--- src/rtl/matrix_loader_if.sv ---
// rtl/matrix_loader_if.sv - RPi parallel write bus feeding the matrix loader
interface matrix_loader_if;
  logic [7:0] RPI_IO;
  logic       write_strobe;
  logic       cmd_sel;

  modport master (output RPI_IO, output write_strobe, output cmd_sel);
  modport slave  (input RPI_IO, input write_strobe, input cmd_sel);
endinterface

--- src/rtl/matrix_loader.sv ---
// rtl/matrix_loader.sv - synchronised RPi byte loader with shadow bank and atomic commit
module matrix_loader #(
  parameter int NUM_BYTES   = 8,
  parameter int SYNC_STAGES = 2,
  parameter bit AUTO_COMMIT = 1'b0
) (
  input  logic                   clk_100mhz,
  input  logic                   rst,
  matrix_loader_if.slave         rpi,
  output logic [NUM_BYTES*8-1:0] output_pin,
  output logic                   pmod1_1,
  output logic                   err_flag,
  output logic [15:0]            write_count
);
  localparam int               IDX_W    = (NUM_BYTES > 1) ? $clog2(NUM_BYTES) : 1;
  localparam logic [6:0]       NB       = 7'(NUM_BYTES);
  localparam logic [IDX_W-1:0] IDX_LAST = IDX_W'(NUM_BYTES - 1);

  typedef enum logic [1:0] {IDLE, STREAM, BCAST} state_t;
  state_t state, state_nxt;

  logic [SYNC_STAGES-1:0]      stb_sync;
  logic [SYNC_STAGES-1:0]      cmd_sync;
  logic [SYNC_STAGES-1:0][7:0] io_sync;
  logic                        stb_prev;
  logic                        stb_rise;
  logic                        cur_cmd;
  logic [7:0]                  cur_byte;
  logic                        start_ok;

  logic [IDX_W-1:0]            idx;
  logic [NUM_BYTES*8-1:0]      shadow;

  logic do_load_idx, do_wr_lane, do_bcast, do_commit;
  logic do_clr_shadow, do_clr_err, do_set_err;

  // Strobe chain and its history reset high so a strobe held through reset is ignored.
  always_ff @(posedge clk_100mhz or posedge rst) begin
    if (rst) begin
      stb_sync <= '1;
      cmd_sync <= '0;
      io_sync  <= '0;
      stb_prev <= 1'b1;
    end else begin
      stb_sync <= {stb_sync[SYNC_STAGES-2:0], rpi.write_strobe};
      cmd_sync <= {cmd_sync[SYNC_STAGES-2:0], rpi.cmd_sel};
      io_sync  <= {io_sync[SYNC_STAGES-2:0], rpi.RPI_IO};
      stb_prev <= stb_sync[SYNC_STAGES-1];
    end
  end

  assign stb_rise = stb_sync[SYNC_STAGES-1] & ~stb_prev;
  assign cur_cmd  = cmd_sync[SYNC_STAGES-1];
  assign cur_byte = io_sync[SYNC_STAGES-1];
  assign start_ok = {1'b0, cur_byte[5:0]} < NB;

  always_ff @(posedge clk_100mhz or posedge rst) begin
    if (rst) begin
      state <= IDLE;
    end else begin
      state <= state_nxt;
    end
  end

  always_comb begin
    state_nxt = state;
    if (stb_rise && cur_cmd) begin
      case (cur_byte[7:6])
        2'b00:   state_nxt = start_ok ? STREAM : IDLE;
        2'b01:   state_nxt = BCAST;
        default: state_nxt = IDLE;
      endcase
    end
  end

  always_comb begin
    do_load_idx   = 1'b0;
    do_wr_lane    = 1'b0;
    do_bcast      = 1'b0;
    do_commit     = 1'b0;
    do_clr_shadow = 1'b0;
    do_clr_err    = 1'b0;
    do_set_err    = 1'b0;
    if (stb_rise) begin
      if (cur_cmd) begin
        case (cur_byte[7:6])
          2'b00: begin
            do_load_idx = start_ok;
            do_set_err  = ~start_ok;
          end
          2'b10: do_commit = 1'b1;
          2'b11: begin
            do_clr_err    = cur_byte[0];
            do_clr_shadow = ~cur_byte[0];
          end
          default: ;
        endcase
      end else begin
        case (state)
          STREAM:  do_wr_lane = 1'b1;
          BCAST:   do_bcast   = 1'b1;
          default: do_set_err = 1'b1;
        endcase
      end
    end
  end

  always_ff @(posedge clk_100mhz or posedge rst) begin
    if (rst) begin
      idx         <= '0;
      shadow      <= '0;
      output_pin  <= '0;
      err_flag    <= 1'b0;
      write_count <= '0;
      pmod1_1     <= 1'b0;
    end else begin
      pmod1_1 <= stb_rise;
      if (stb_rise) begin
        write_count <= write_count + 16'd1;
      end
      if (do_load_idx) begin
        idx <= cur_byte[IDX_W-1:0];
      end
      if (do_wr_lane) begin
        shadow[{idx, 3'b000} +: 8] <= cur_byte;
        if (AUTO_COMMIT) begin
          output_pin[{idx, 3'b000} +: 8] <= cur_byte;
        end
        idx <= (idx == IDX_LAST) ? '0 : idx + IDX_W'(1);
      end
      if (do_bcast) begin
        shadow <= {NUM_BYTES{cur_byte}};
        if (AUTO_COMMIT) begin
          output_pin <= {NUM_BYTES{cur_byte}};
        end
      end
      if (do_clr_shadow) begin
        shadow <= '0;
      end
      if (do_commit) begin
        output_pin <= shadow;
      end
      if (do_set_err) begin
        err_flag <= 1'b1;
      end else if (do_clr_err) begin
        err_flag <= 1'b0;
      end
    end
  end
endmodule
--- src/flat_wrapper.sv ---
// flat-port wrapper written by rule: the top's interface ports become plain ports
module matrix_loader_flat 
#(
  parameter int NUM_BYTES   = 8,
  parameter int SYNC_STAGES = 2,
  parameter bit AUTO_COMMIT = 1'b0
)
  (clk_100mhz, rst, output_pin, pmod1_1, err_flag, write_count, rpi_RPI_IO, rpi_write_strobe, rpi_cmd_sel);
  matrix_loader_if rpi_i ();
  input  logic clk_100mhz;
  input  logic rst;
  output logic [NUM_BYTES*8-1:0] output_pin;
  output logic pmod1_1;
  output logic err_flag;
  output logic [15:0] write_count;
  input wire logic [$bits(rpi_i.RPI_IO)-1:0] rpi_RPI_IO;
  input wire logic [$bits(rpi_i.write_strobe)-1:0] rpi_write_strobe;
  input wire logic [$bits(rpi_i.cmd_sel)-1:0] rpi_cmd_sel;
  assign rpi_i.RPI_IO = rpi_RPI_IO;
  assign rpi_i.write_strobe = rpi_write_strobe;
  assign rpi_i.cmd_sel = rpi_cmd_sel;
  matrix_loader #(.NUM_BYTES(NUM_BYTES), .SYNC_STAGES(SYNC_STAGES), .AUTO_COMMIT(AUTO_COMMIT)) u_core (.clk_100mhz(clk_100mhz), .rst(rst), .rpi(rpi_i), .output_pin(output_pin), .pmod1_1(pmod1_1), .err_flag(err_flag), .write_count(write_count));
endmodule
--- config.mk ---
export PLATFORM = asap7
export DESIGN_NAME = matrix_loader_flat
export DESIGN_NICKNAME = d
export VERILOG_FILES = /design/src/rtl/matrix_loader_if.sv /design/src/rtl/matrix_loader.sv /design/src/flat_wrapper.sv
export SDC_FILE = /design/constraint.sdc
export NUM_CORES = 1
export LEC_CHECK = 0
export ABC_AREA = 1
export BUFFER_PORTS_ARGS = -buffer_cell BUFx4_ASAP7_75t_R
export CORE_MARGIN = 2
export CORE_UTILIZATION = 65
export CORNER = BC
export CTS_BUF_LIST = BUFx4_ASAP7_75t_R BUFx8_ASAP7_75t_R BUFx16f_ASAP7_75t_R
export CTS_CLUSTER_DIAMETER = 15
export DETAILED_ROUTE_END_ITERATION = 7
export GPL_TIMING_DRIVEN = 1
export HOLD_SLACK_MARGIN = 5.0
export PLACE_DENSITY = 0.95
export SYNTH_ARGS = -nofsm -noshare
export SYNTH_HDL_FRONTEND = slang
export SYNTH_SLANG_ARGS = --single-unit
--- constraint.sdc ---
# times in ps, capacitances in fF
create_clock -name clk_100mhz -period 820 [get_ports clk_100mhz]
set_clock_uncertainty 5 [all_clocks]
set_input_delay 41 -clock clk_100mhz [delete_from_list [all_inputs] [get_ports clk_100mhz]]
set_output_delay 41 -clock clk_100mhz [all_outputs]
set_load 0.5 [all_outputs]
==> flow_metrics.py, run 1 <==
metrics = {
    "power_and_ir_drop": {
        "leakage_nw": 76.3,
        "ir_worst_vdd_uv": 2380,
        "power.share.sequential_pct": 35.7,
        "p_per_area_nw_per_um2": 5160,
        "switching_share_pct": 31.4,
        "p_int_mw": 0.560,
        "switchingPower_mw": 0.256,
        "power.share.combinational_pct": 21.7,
        "pwr-share-clk_pct": 42.6,
    },
    "logic_synthesis": {
        "synthCells": 898,
        "synth_top_area_cell": "DFFASRHQNx1",
        "synth_top_cell_area_share_pct": 49.6,
        "synth-simple-area-share_pct": 31.7,
        "synthAdderAreaFrac_pct": 0,
        "synth_compound_area_share_pct": 7.94,
        "synth_area_leaders": "DFFASRHQNx1, NOR2x1, NAND3x1",
        "synthXorXnorAreaFrac_pct": 1.34,
        "ys_seq_area_share_pct": 49.6,
        "yosysUniqueCellTypes": 30,
        "synth_area_um2": 131,
        "ys_ff_latch": 172,
        "avgSynthCellArea_um2": 0.146,
        "yosys_warnings": 1,
        "synth_comb_area_leader": "simple AND/OR/NAND/NOR gates",
    },
    "sta": {
        "rsz0062_at_grt": "no",
        "min_period_ps": 411,
        "clock.fmax_mhz": 2430,
        "final-hold-violation-count": 0,
        "min_period_over_period_pct": 50.1,
        "setup_tns_ps": 0,
        "maxSlewViolCount": 0,
        "relSlewSlack_pct": 15.0,
        "setup_viol": 0,
        "setup_ws_ps": 409,
        "worst_slew_pin_slew_ps": 272,
    },
    "finish": {
        "fin_util_pct": 79.7,
        "antennaDiodeCount": 0,
        "syn2layout_area_growth_pct": 20.5,
        "drive_gt1_share_pct": 19.1,
        "layout.nets": 1213,
        "instances_no_fill": 1318,
        "fillCellCount": 846,
        "design_area_um2": 158,
        "final_cell_mix": "INVx1, DFFASRHQNx1, TIEHIx1",
        "final_common_cell": "INVx1",
    },
    "placed_design": {
        "io_buffers": 93,
        "dp.cells": 1241,
        "hpwl_um": 1560,
        "place_ws_ps": 474,
        "placement.cell_area_um2": 148,
        "place_congestion": 0.564,
    },
    "clock_network": {
        "cts_hold_buf": 40,
        "path_clk_slew_ps": 13,
        "numCtsBuffers": 17,
        "ctsRootBufferMaster": "BUFx4",
        "ctsResizeCount": 0,
        "cts.htree.levels": 4,
        "clkLatencyLatePin_ps": 80,
        "cts_buffer_depth": 2,
        "postCtsSetupBuffers": 0,
        "cts_tree": "built",
        "cts_num_sinks": 172,
    },
    "routing": {
        "wl_m4_um": 224,
        "drtIter0Drc": 199,
        "wl_m3_um": 1280,
        "dr.pass1.iters": 4,
        "avgRoutedWirePerCell_um": 1.77,
        "ant_nets": 0,
        "routed_wl_um": 2330,
        "viasPerCell": 6.22,
        "drt-m2-wl_um": 776,
        "remaining_drc_errors": 0,
        "vias": 8198,
    },
    "setup_path": {
        "crit_path_end_kind": "flip-flop",
        "cp_max_fo": 72,
        "critPathMaxStageDelay_ps": 80,
        "path_buf_inv": 2,
        "critPathTopFamily": "simple AND/OR/NAND/NOR gates",
        "crit_chain": "INVx4 -> NOR2x2 -> AND3x1 -> AOI21x1 -> BUFx6f -> NAND2x1 -> NAND2x1 -> NAND2x2",
        "arrival_ps": 467,
        "cp-start-kind": "flip-flop",
        "critPathKind": "reg -> reg",
        "crit_slowest_cell": "NAND2x1",
        "crit_required_ps": 875,
        "cp_common_cell": "NAND2x1",
    },
    "die": {
        "coreArea_um2": 199,
        "die_width_um": 18.2,
        "dieArea_um2": 332,
        "fp.dieH_um": 18.2,
        "initial_core_util_pct": 66.1,
        "row_count": 52,
        "io_pins": 94,
    },
    "global_routing": {
        "grt_util_m2_pct": 18.6,
        "first_global_vias": 7707,
        "overflow": 0,
        "grt_usage_pct": 8.81,
        "grt_pass1_wl_um": 3830,
        "grt.m3_usage_pct": 19.5,
        "grt_max_degree": 90,
        "m4_usage_pct": 3.00,
        "top_usage_layer": "M3",
    },
    "status": {
        "status": "complete, no violations",
    },
    "hold_path": {
        "hold_class": "in -> reg",
    },
    "job": {
        "cap_viol_max_count": 0,
    },
}
==> metal layers <==
layer  share of wire, %  up-vias
M4                  9.6       64
M1                    -     3127
M3                   55      488
M2                   33     4519
M6                    0        0
M5                  2.1        0
M7                    0        -
==> metrics by stage <==
step / power, mW / hold WS, ps
after global routing: 0.839 / 6.02
after global placement: 0.461 / 25.9
final: 0.816 / 8.94
after detailed placement: 0.465 / 26.1
after floorplan: 0.421 / 25.8
after CTS: 0.815 / 6.68
==> flip-flops by register name, indices dropped and copies added, names as in the netlist <==
register            cells
u_core.cmd_sync         2
u_core.output_pin      64
u_core.err_flag         1
u_core.shadow          64
u_core.idx              3
u_core.pmod1_1          1
u_core.stb_sync         2
u_core.write_count     16
u_core.state            2
u_core.stb_prev         1
u_core.cur_byte         8
u_core.io_sync          8
==> logic make-up after synthesis <==
family	after synthesis
XOR/XNOR	11
other	1
AO/OA/AOI/OAI	106
flip-flops	172
AND/OR/NAND/NOR	393
buffers and inverters	215
==> path summary, 6_finish.rpt <==
check                                        from  slack [ps]                 end  cells after the start
worst max-delay path              u_core.stb_prev         409   u_core.shadow[30]                      8
worst min register to register  u_core.io_sync[3]          21  u_core.cur_byte[3]                      1
worst min-delay path                rpi_RPI_IO[1]           9   u_core.io_sync[1]                      5
min in group asynchronous                     rst          13   u_core.shadow[26]                      5
worst max register to register    u_core.stb_prev         409   u_core.shadow[30]                      8
max in group asynchronous                     rst         638   u_core.shadow[46]                      7
==> synthesized netlist by cell type, drive strengths merged <==
| master | n |
|---|---|
| NOR3 | 12 |
| AOI211 | 1 |
| OA21 | 3 |
| AO31 | 1 |
| AO21 | 71 |
| OR4 | 2 |
| NAND2 | 125 |
| AND2 | 5 |
| OR3 | 1 |
| AO32 | 1 |
| NOR2 | 168 |
| NAND3 | 61 |
| TIEHI | 1 |
| BUF | 28 |
| XOR2 | 11 |
| AOI21 | 13 |
| AND3 | 18 |
| DFFASRHQN | 172 |
| OAI21 | 16 |
| AND4 | 1 |
| INV | 187 |
==> worst min-delay path, stage by stage <==
cell   delay, ps
BUFx2         10
BUFx2         12
BUFx2         12
BUFx4         17
BUFx2         13
==> layout make-up <==
| cell class | count | area, um2 | area share [%] |
|---|---|---|---|
| tie | 172 | 7.52 | 4.75 |
| timing repair buffer | 141 | 13.4 | 8.47 |
| tap | 104 | 3.03 | 1.92 |
| clock inverter | 11 | 0.831 | 0.525 |
| multi-input combinational | 510 | 53.8 | 34.0 |
| sequential | 172 | 65.2 | 41.2 |
| clock buffer | 21 | 5.79 | 3.66 |
| inverter | 187 | 8.68 | 5.48 |
==> power groups by stage <==
stage	logic [mW]	clock network (mW)	registers [mW]
after CTS	0.175	0.349	0.291
after floorplan	0.130	0	0.291
after detailed placement	0.170	0	0.295
after global routing	0.186	0.361	0.293
final	0.177	0.348	0.291
after global placement	0.167	0	0.295
(Power assumes the default switching activity.)
==> run 2, diff against run 1 <==
--- a/config.mk
+++ b/config.mk
@@ -5,17 +5,17 @@
 export SDC_FILE = /design/constraint.sdc
 export NUM_CORES = 1
 export LEC_CHECK = 0
-export ABC_AREA = 1
+export ABC_AREA = 0
 export BUFFER_PORTS_ARGS = -buffer_cell BUFx4_ASAP7_75t_R
 export CORE_MARGIN = 2
-export CORE_UTILIZATION = 65
+export CORE_UTILIZATION = 59
 export CORNER = BC
 export CTS_BUF_LIST = BUFx4_ASAP7_75t_R BUFx8_ASAP7_75t_R BUFx16f_ASAP7_75t_R
 export CTS_CLUSTER_DIAMETER = 15
 export DETAILED_ROUTE_END_ITERATION = 7
 export GPL_TIMING_DRIVEN = 1
 export HOLD_SLACK_MARGIN = 5.0
-export PLACE_DENSITY = 0.95
+export PLACE_DENSITY = 0.91
 export SYNTH_ARGS = -nofsm -noshare
 export SYNTH_HDL_FRONTEND = slang
 export SYNTH_SLANG_ARGS = --single-unit
==> constraint.sdc (replaced) <==
# times in ps, capacitances in fF
create_clock -name clk_100mhz -period 430 [get_ports clk_100mhz]
set_clock_uncertainty 5 [all_clocks]
set_input_delay 21.5 -clock clk_100mhz [delete_from_list [all_inputs] [get_ports clk_100mhz]]
set_output_delay 21.5 -clock clk_100mhz [all_outputs]
set_load 0.5 [all_outputs]
==> run 2 against run 1 <==
Count of clock-buffer cells in the layout down 2; core utilization is 3.0 points lower; largest cell class unchanged; largest power group unchanged; non-clock buffer count is 24 higher; critical path depth decreased by 3; global-route usage is 0.21 points lower; worst setup slack worse by 260 ps; final area fell by 11%; area after synthesis decreased by 15%; sequential power rose by 120%.
==> flow_metrics.py, run 2 <==
metrics = {
    "sta": {
        "maxSlewViolCount": 0,
        "final-hold-violation-count": 0,
        "hold_ws_ps": 1.05,
        "min_period_ps": 280,
        "rsz0062_at_grt": "no",
        "setup_ws_ps": 150,
        "setup_viol": 0,
        "clock.fmax_mhz": 3570,
        "setup_tns_ps": 0,
        "min_period_over_period_pct": 65.2,
        "relSlewSlack_pct": 39.5,
        "worst_slew_pin_slew_ps": 194,
    },
    "clock_network": {
        "cts_tree": "built",
        "ctsRootBufferMaster": "BUFx4",
        "ctsResizeCount": 0,
        "path_clk_slew_ps": 13,
        "clkLatencyLatePin_ps": 82,
        "cts_buffer_depth": 2,
        "cts.htree.levels": 4,
        "cts_num_sinks": 172,
        "numCtsBuffers": 17,
        "postCtsSetupBuffers": 0,
    },
    "die": {
        "io_pins": 94,
        "dieArea_um2": 315,
        "die_width_um": 17.7,
        "fp.dieH_um": 17.7,
        "initial_core_util_pct": 60.4,
        "coreArea_um2": 184,
        "row_count": 50,
    },
    "power_and_ir_drop": {
        "leakage_nw": 67.5,
        "p_per_area_nw_per_um2": 11800,
        "ir_worst_vdd_uv": 4250,
    },
    "placed_design": {
        "hpwl_um": 1510,
        "place_ws_ps": 167,
        "io_buffers": 93,
        "place_congestion": 0.597,
    },
    "setup_path": {
        "critPathKind": "reg -> reg",
        "critPathMaxStageDelay_ps": 59,
        "crit_path_end_kind": "flip-flop",
        "crit_required_ps": 486,
        "cp_max_fo": 58,
        "reg2reg_slack_ps": 150,
        "arrival_ps": 336,
        "crit_chain": "INVx2 -> AND2x2 -> AND4x2 -> BUFx24 -> OA21x2",
        "cp-start-kind": "flip-flop",
        "crit_slowest_cell": "DFFASRHQNx1",
    },
    "global_routing": {
        "grt_usage_pct": 8.61,
        "first_global_vias": 6883,
        "grt_pass1_wl_um": 3550,
        "overflow": 0,
        "grt_max_degree": 83,
    },
    "finish": {
        "fin_util_pct": 76.7,
        "syn2layout_area_growth_pct": 26.9,
        "reg.largest.list": "u_core.output_pin (64), u_core.shadow (64), u_core.write_count (16)",
        "drive_gt1_share_pct": 30.7,
        "final_cell_mix": "DFFASRHQNx1, TIEHIx1, INVx1",
        "fillCellCount": 783,
        "antennaDiodeCount": 0,
        "layout.nets": 1035,
    },
    "logic_synthesis": {
        "synthFlopType": "DFFASRHQNx1",
        "ys_seq_area_share_pct": 58.5,
        "synth_area_um2": 111,
        "synth_area_leaders": "DFFASRHQNx1, OA21x2, NAND2x1",
        "synth_top_cell_area_share_pct": 58.5,
        "yosys_warnings": 1,
        "avgSynthCellArea_um2": 0.159,
        "yosysMostFrequentCell": "DFFASRHQNx1",
        "yosysUniqueCellTypes": 33,
        "synth_top_area_cell": "DFFASRHQNx1",
        "synthCells": 700,
        "synthTopCellsByCount": "DFFASRHQNx1, INVx1, NAND2x1, OA21x2, OAI21x1",
        "ys_ff_latch": 172,
        "async_flop_share_pct": 100,
    },
    "routing": {
        "avgRoutedWirePerCell_um": 1.96,
        "wl_m3_um": 1200,
        "vias": 7590,
        "dr.pass1.iters": 4,
        "viasPerCell": 6.68,
        "wl_m4_um": 275,
        "drt-m2-wl_um": 715,
        "ant_nets": 0,
        "drtIter0Drc": 238,
        "routed_wl_um": 2220,
        "remaining_drc_errors": 0,
    },
    "job": {
        "cap_viol_max_count": 0,
    },
    "hold_path": {
        "hold_class": "in -> async",
    },
    "status": {
        "status": "complete, no violations",
    },
}
-- run 2: cell types whose count changed in the layout (fill, tap and decap cells not counted), sizes merged, moves of 11 or more --
cell | previous run | this run
OR3 | 1 | 25
OR4 | 2 | 26
XNOR2 | 0 | 14
NOR2 | 168 | 14
BUF | 162 | 184
NAND2 | 125 | 73
NOR3 | 12 | 1
OAI21 | 16 | 47
NAND3 | 61 | 1
INV | 198 | 135
AO21 | 71 | 22
AOI21 | 13 | 1
OA21 | 3 | 73
XOR2 | 11 | 0
-- run 2: layer usage --
| metal | global-route usage (%) | vias up | share of wire, % |
|---|---|---|---|
| M7 | 0 | - | 0 |
| M6 | 0 | 0 | 0 |
| M5 | 1.62 | 2 | 1.6 |
| M4 | 3.79 | 63 | 12 |
| M3 | 18.2 | 597 | 54 |
| M2 | 18.3 | 4185 | 32 |
| M1 | - | 2743 | - |
-- run 2: kinds of logic (layout without fill, tap and decap cells) --
family / after synthesis / in the layout / share of synthesized area [%]
flip-flops: 172 / 172 / 58.5
XOR/XNOR: 14 / 14 / 2.04
buffers and inverters: 155 / 320 / 7.20
AND/OR/NAND/NOR: 203 / 203 / 17.1
AO/OA/AOI/OAI: 155 / 155 / 15.1
other: 1 / 172 / 0.0393
-- run 2: metrics by stage --
| step | cells | instance area (um2) | total power, mW |
|---|---|---|---|
| after floorplan | 871 | 119 | 0.847 |
| after global placement | 1038 | 130 | 0.989 |
| after detailed placement | 1038 | 130 | 0.997 |
| after CTS | 1136 | 141 | 1.67 |
| after global routing | 1136 | 141 | 1.72 |
| final | 1136 | 141 | 1.67 |
-- run 2: layout make-up --
class                           count  area [um2]  area share (%)
Tap cell                          100        2.92            2.06
Clock buffer                       19        5.51            3.90
Timing Repair Buffer              165        15.3            10.8
Multi-Input combinational cell    372        38.2            27.0
Clock inverter                     13        1.33           0.938
Inverter                          123        5.47            3.87
Sequential cell                   172        65.2            46.1
Tie cell                          172        7.52            5.32
-- run 2: what timing repair did --
action / in CTS / in global routing
hold buffers: 66 / 0
setup endpoints to repair: 0 / 0
hold endpoints to repair: 89 / 0
-- run 2: path summary, 6_finish.rpt --
path | cells past startpoint | endpoint | startpoint
max | 5 | u_core.output_pin[44] | u_core.stb_sync[1]
min | 4 | u_core.write_count[12] | rst
max reg2reg | 5 | u_core.output_pin[44] | u_core.stb_sync[1]
min reg2reg | 1 | u_core.cur_byte[4] | u_core.io_sync[4]
max in group asynchronous | 5 | u_core.output_pin[29] | rst
min in group clk_100mhz | 7 | u_core.io_sync[5] | rpi_RPI_IO[5]
-- run 2: report_power, final --
part	internal [mW]	leakage [nW]	total, mW	switching [mW]
Clock	0.399	6.35	0.668	0.269
Sequential	0.578	18.9	0.638	0.0605
Combinational	0.212	42.2	0.363	0.151
-- run 2: critical path, delay by kind of cell, from the launching register on --
kind                   cells  cell delay [ps]
AO/OA/AOI/OAI              1               28
flip-flops                 1               59
AND/OR/NAND/NOR            2               77
buffers and inverters      2               58
==> run 3, diff against run 2 <==
==> constraint.sdc (replaced) <==
# times in ps, capacitances in fF
create_clock -name clk_100mhz -period 280 [get_ports clk_100mhz]
set_clock_uncertainty 5 [all_clocks]
set_input_delay 14 -clock clk_100mhz [delete_from_list [all_inputs] [get_ports clk_100mhz]]
set_output_delay 14 -clock clk_100mhz [all_outputs]
set_load 0.5 [all_outputs]
==> run 3 against run 2 <==
Sequential power rose by 53%; sequential share of layout area fell by 0.30 points; routed wire length grew 1.9%; critical path depth stayed put; worst setup slack worse by 120 ps; critical path type unchanged; critical endpoint is now u_core.shadow[52]; largest cell class unchanged.
==> flow_metrics.py, run 3 (same netlist as run 2, synthesis figures left out) <==
metrics = {
    "status": {
        "status": "complete, no violations",
    },
    "sta": {
        "rsz0062_at_grt": "no",
        "setup_tns_ps": 0,
        "min_period_ps": 254,
        "final-hold-violation-count": 0,
        "worst_slew_pin_slew_ps": 110,
        "relSlewSlack_pct": 65.5,
        "min_period_over_period_pct": 90.9,
        "maxSlewViolCount": 0,
        "clock.fmax_mhz": 3930,
        "setup_viol": 0,
    },
    "setup_path": {
        "crit_slowest_cell": "OR5x1",
        "crit_chain": "OR2x2 -> OR5x1 -> OA211x2 -> OR4x1 -> OAI21x1",
        "cp-start-kind": "flip-flop",
        "crit_path_end_kind": "flip-flop",
        "critPathTopFamily": "simple AND/OR/NAND/NOR gates",
        "cp_max_fo": 12,
        "critPathMaxStageDelay_ps": 59,
        "path_buf_inv": 0,
        "arrival_ps": 309,
        "crit_required_ps": 335,
        "critPathKind": "reg -> reg",
    },
    "placed_design": {
        "place_congestion": 0.593,
        "hpwl_um": 1530,
        "placement.cell_area_um2": 130,
        "io_buffers": 93,
    },
    "die": {
        "die_width_um": 17.7,
        "dieArea_um2": 315,
        "coreArea_um2": 184,
        "fp.dieH_um": 17.7,
        "initial_core_util_pct": 60.4,
        "row_count": 50,
        "io_pins": 94,
    },
    "routing": {
        "routed_wl_um": 2270,
        "ant_nets": 0,
        "vias": 7590,
        "remaining_drc_errors": 0,
        "avgRoutedWirePerCell_um": 1.96,
        "viasPerCell": 6.58,
        "drtIter0Drc": 195,
        "dr.pass1.iters": 4,
    },
    "global_routing": {
        "grt_pass1_wl_um": 3590,
        "grt_max_degree": 58,
        "grt_usage_pct": 8.73,
        "overflow": 0,
        "first_global_vias": 7040,
    },
    "finish": {
        "layout.nets": 1054,
        "final_cell_mix": "DFFASRHQNx1, TIEHIx1, INVx1",
        "drive_gt1_share_pct": 31.9,
        "design_area_um2": 142,
        "syn2layout_area_growth_pct": 27.7,
        "reg.largest.list": "u_core.output_pin (64), u_core.shadow (64), u_core.write_count (16)",
        "fillCellCount": 768,
        "antennaDiodeCount": 0,
    },
    "clock_network": {
        "clkLatencyLatePin_ps": 80,
        "numCtsBuffers": 17,
        "path_clk_slew_ps": 12,
        "cts_tree": "built",
        "cts.htree.levels": 4,
        "ctsRootBufferMaster": "BUFx4",
        "cts_buffer_depth": 2,
        "cts_num_sinks": 172,
    },
    "power_and_ir_drop": {
        "ir_worst_vdd_uv": 6010,
        "p_per_area_nw_per_um2": 17900,
        "leakage_nw": 68.2,
    },
    "job": {
        "cap_viol_max_count": 0,
    },
    "hold_path": {
        "hold_class": "in -> async",
    },
}
-- run 3: cell types whose count changed in the layout (fill, tap and decap cells not counted), sizes merged --
cell and delta:
CKINVDC -1, BUF +20, INV -1
-- run 3: stage by stage --
step / setup WS, ps / cells / util [%] / total power [mW] / hold slack [ps]
after CTS: 31.2 / 1154 / 77.2 / 2.55 / 8.36
after global routing: 22.8 / 1154 / 77.2 / 2.61 / 10.5
after global placement: 37.7 / 1048 / 70.7 / 1.52 / 15.3
after floorplan: 33.8 / 871 / - / 1.30 / -0.972
final: 25.6 / 1154 / 77.2 / 2.54 / 9.31
after detailed placement: 36.6 / 1048 / 70.7 / 1.53 / 15.3
-- run 3: path summary, 6_finish.rpt --
| kind | slack (ps) | end | depth (start not counted) | from |
|---|---|---|---|---|
| setup / recovery | 26 | u_core.shadow[52] | 5 | u_core.cur_byte[7] |
| hold / removal | 9 | u_core.shadow[5] | 7 | rst |
| setup reg to reg | 26 | u_core.shadow[52] | 5 | u_core.cur_byte[7] |
| hold reg to reg | 24 | u_core.cur_byte[7] | 1 | u_core.io_sync[7] |
| max in group asynchronous | 185 | u_core.stb_sync[0] | 7 | rst |
| min in group clk_100mhz | 19 | u_core.io_sync[2] | 8 | rpi_RPI_IO[2] |
-- run 3: area by class of cell --
type	instances	area [um2]	area share [%]
Timing Repair Buffer	184	16.6	11.7
Tap cell	100	2.92	2.05
Inverter	123	5.47	3.84
Clock inverter	11	0.846	0.594
Sequential cell	172	65.2	45.8
Clock buffer	20	5.61	3.94
Multi-Input combinational cell	372	38.2	26.8
Tie cell	172	7.52	5.29
-- run 3: metal layers --
metal	share of wire [%]	global-route usage [%]	up-vias	routed length, um
M7	0.13	0.107	-	3
M6	0	0	2	0
M5	3.4	2.76	2	78
M4	13	3.61	104	289
M3	52	18.3	574	1170
M2	32	17.9	4126	722
M1	-	-	2782	-
-- run 3: what timing repair did --
action / CTS / global route
hold buffers: 75 / 0
setup buffers: 0 / 0
resized for setup: 0 / 0
hold endpoints to repair: 182 / 0
-- run 3: power by group --
group          switching [mW]  internal (mW)  total (mW)
combinational           0.236          0.330       0.566
clock                   0.390          0.610        1.00
sequential             0.0883          0.887       0.975
total                   0.715           1.83        2.54
-- run 3: worst register-to-register path, delay by kind of cell, from the launching register on --
kind	cells	stage delay, ps
DFF	1	55
and+or+nand+nor	3	114
AOI/OAI and AO/OA	2	61
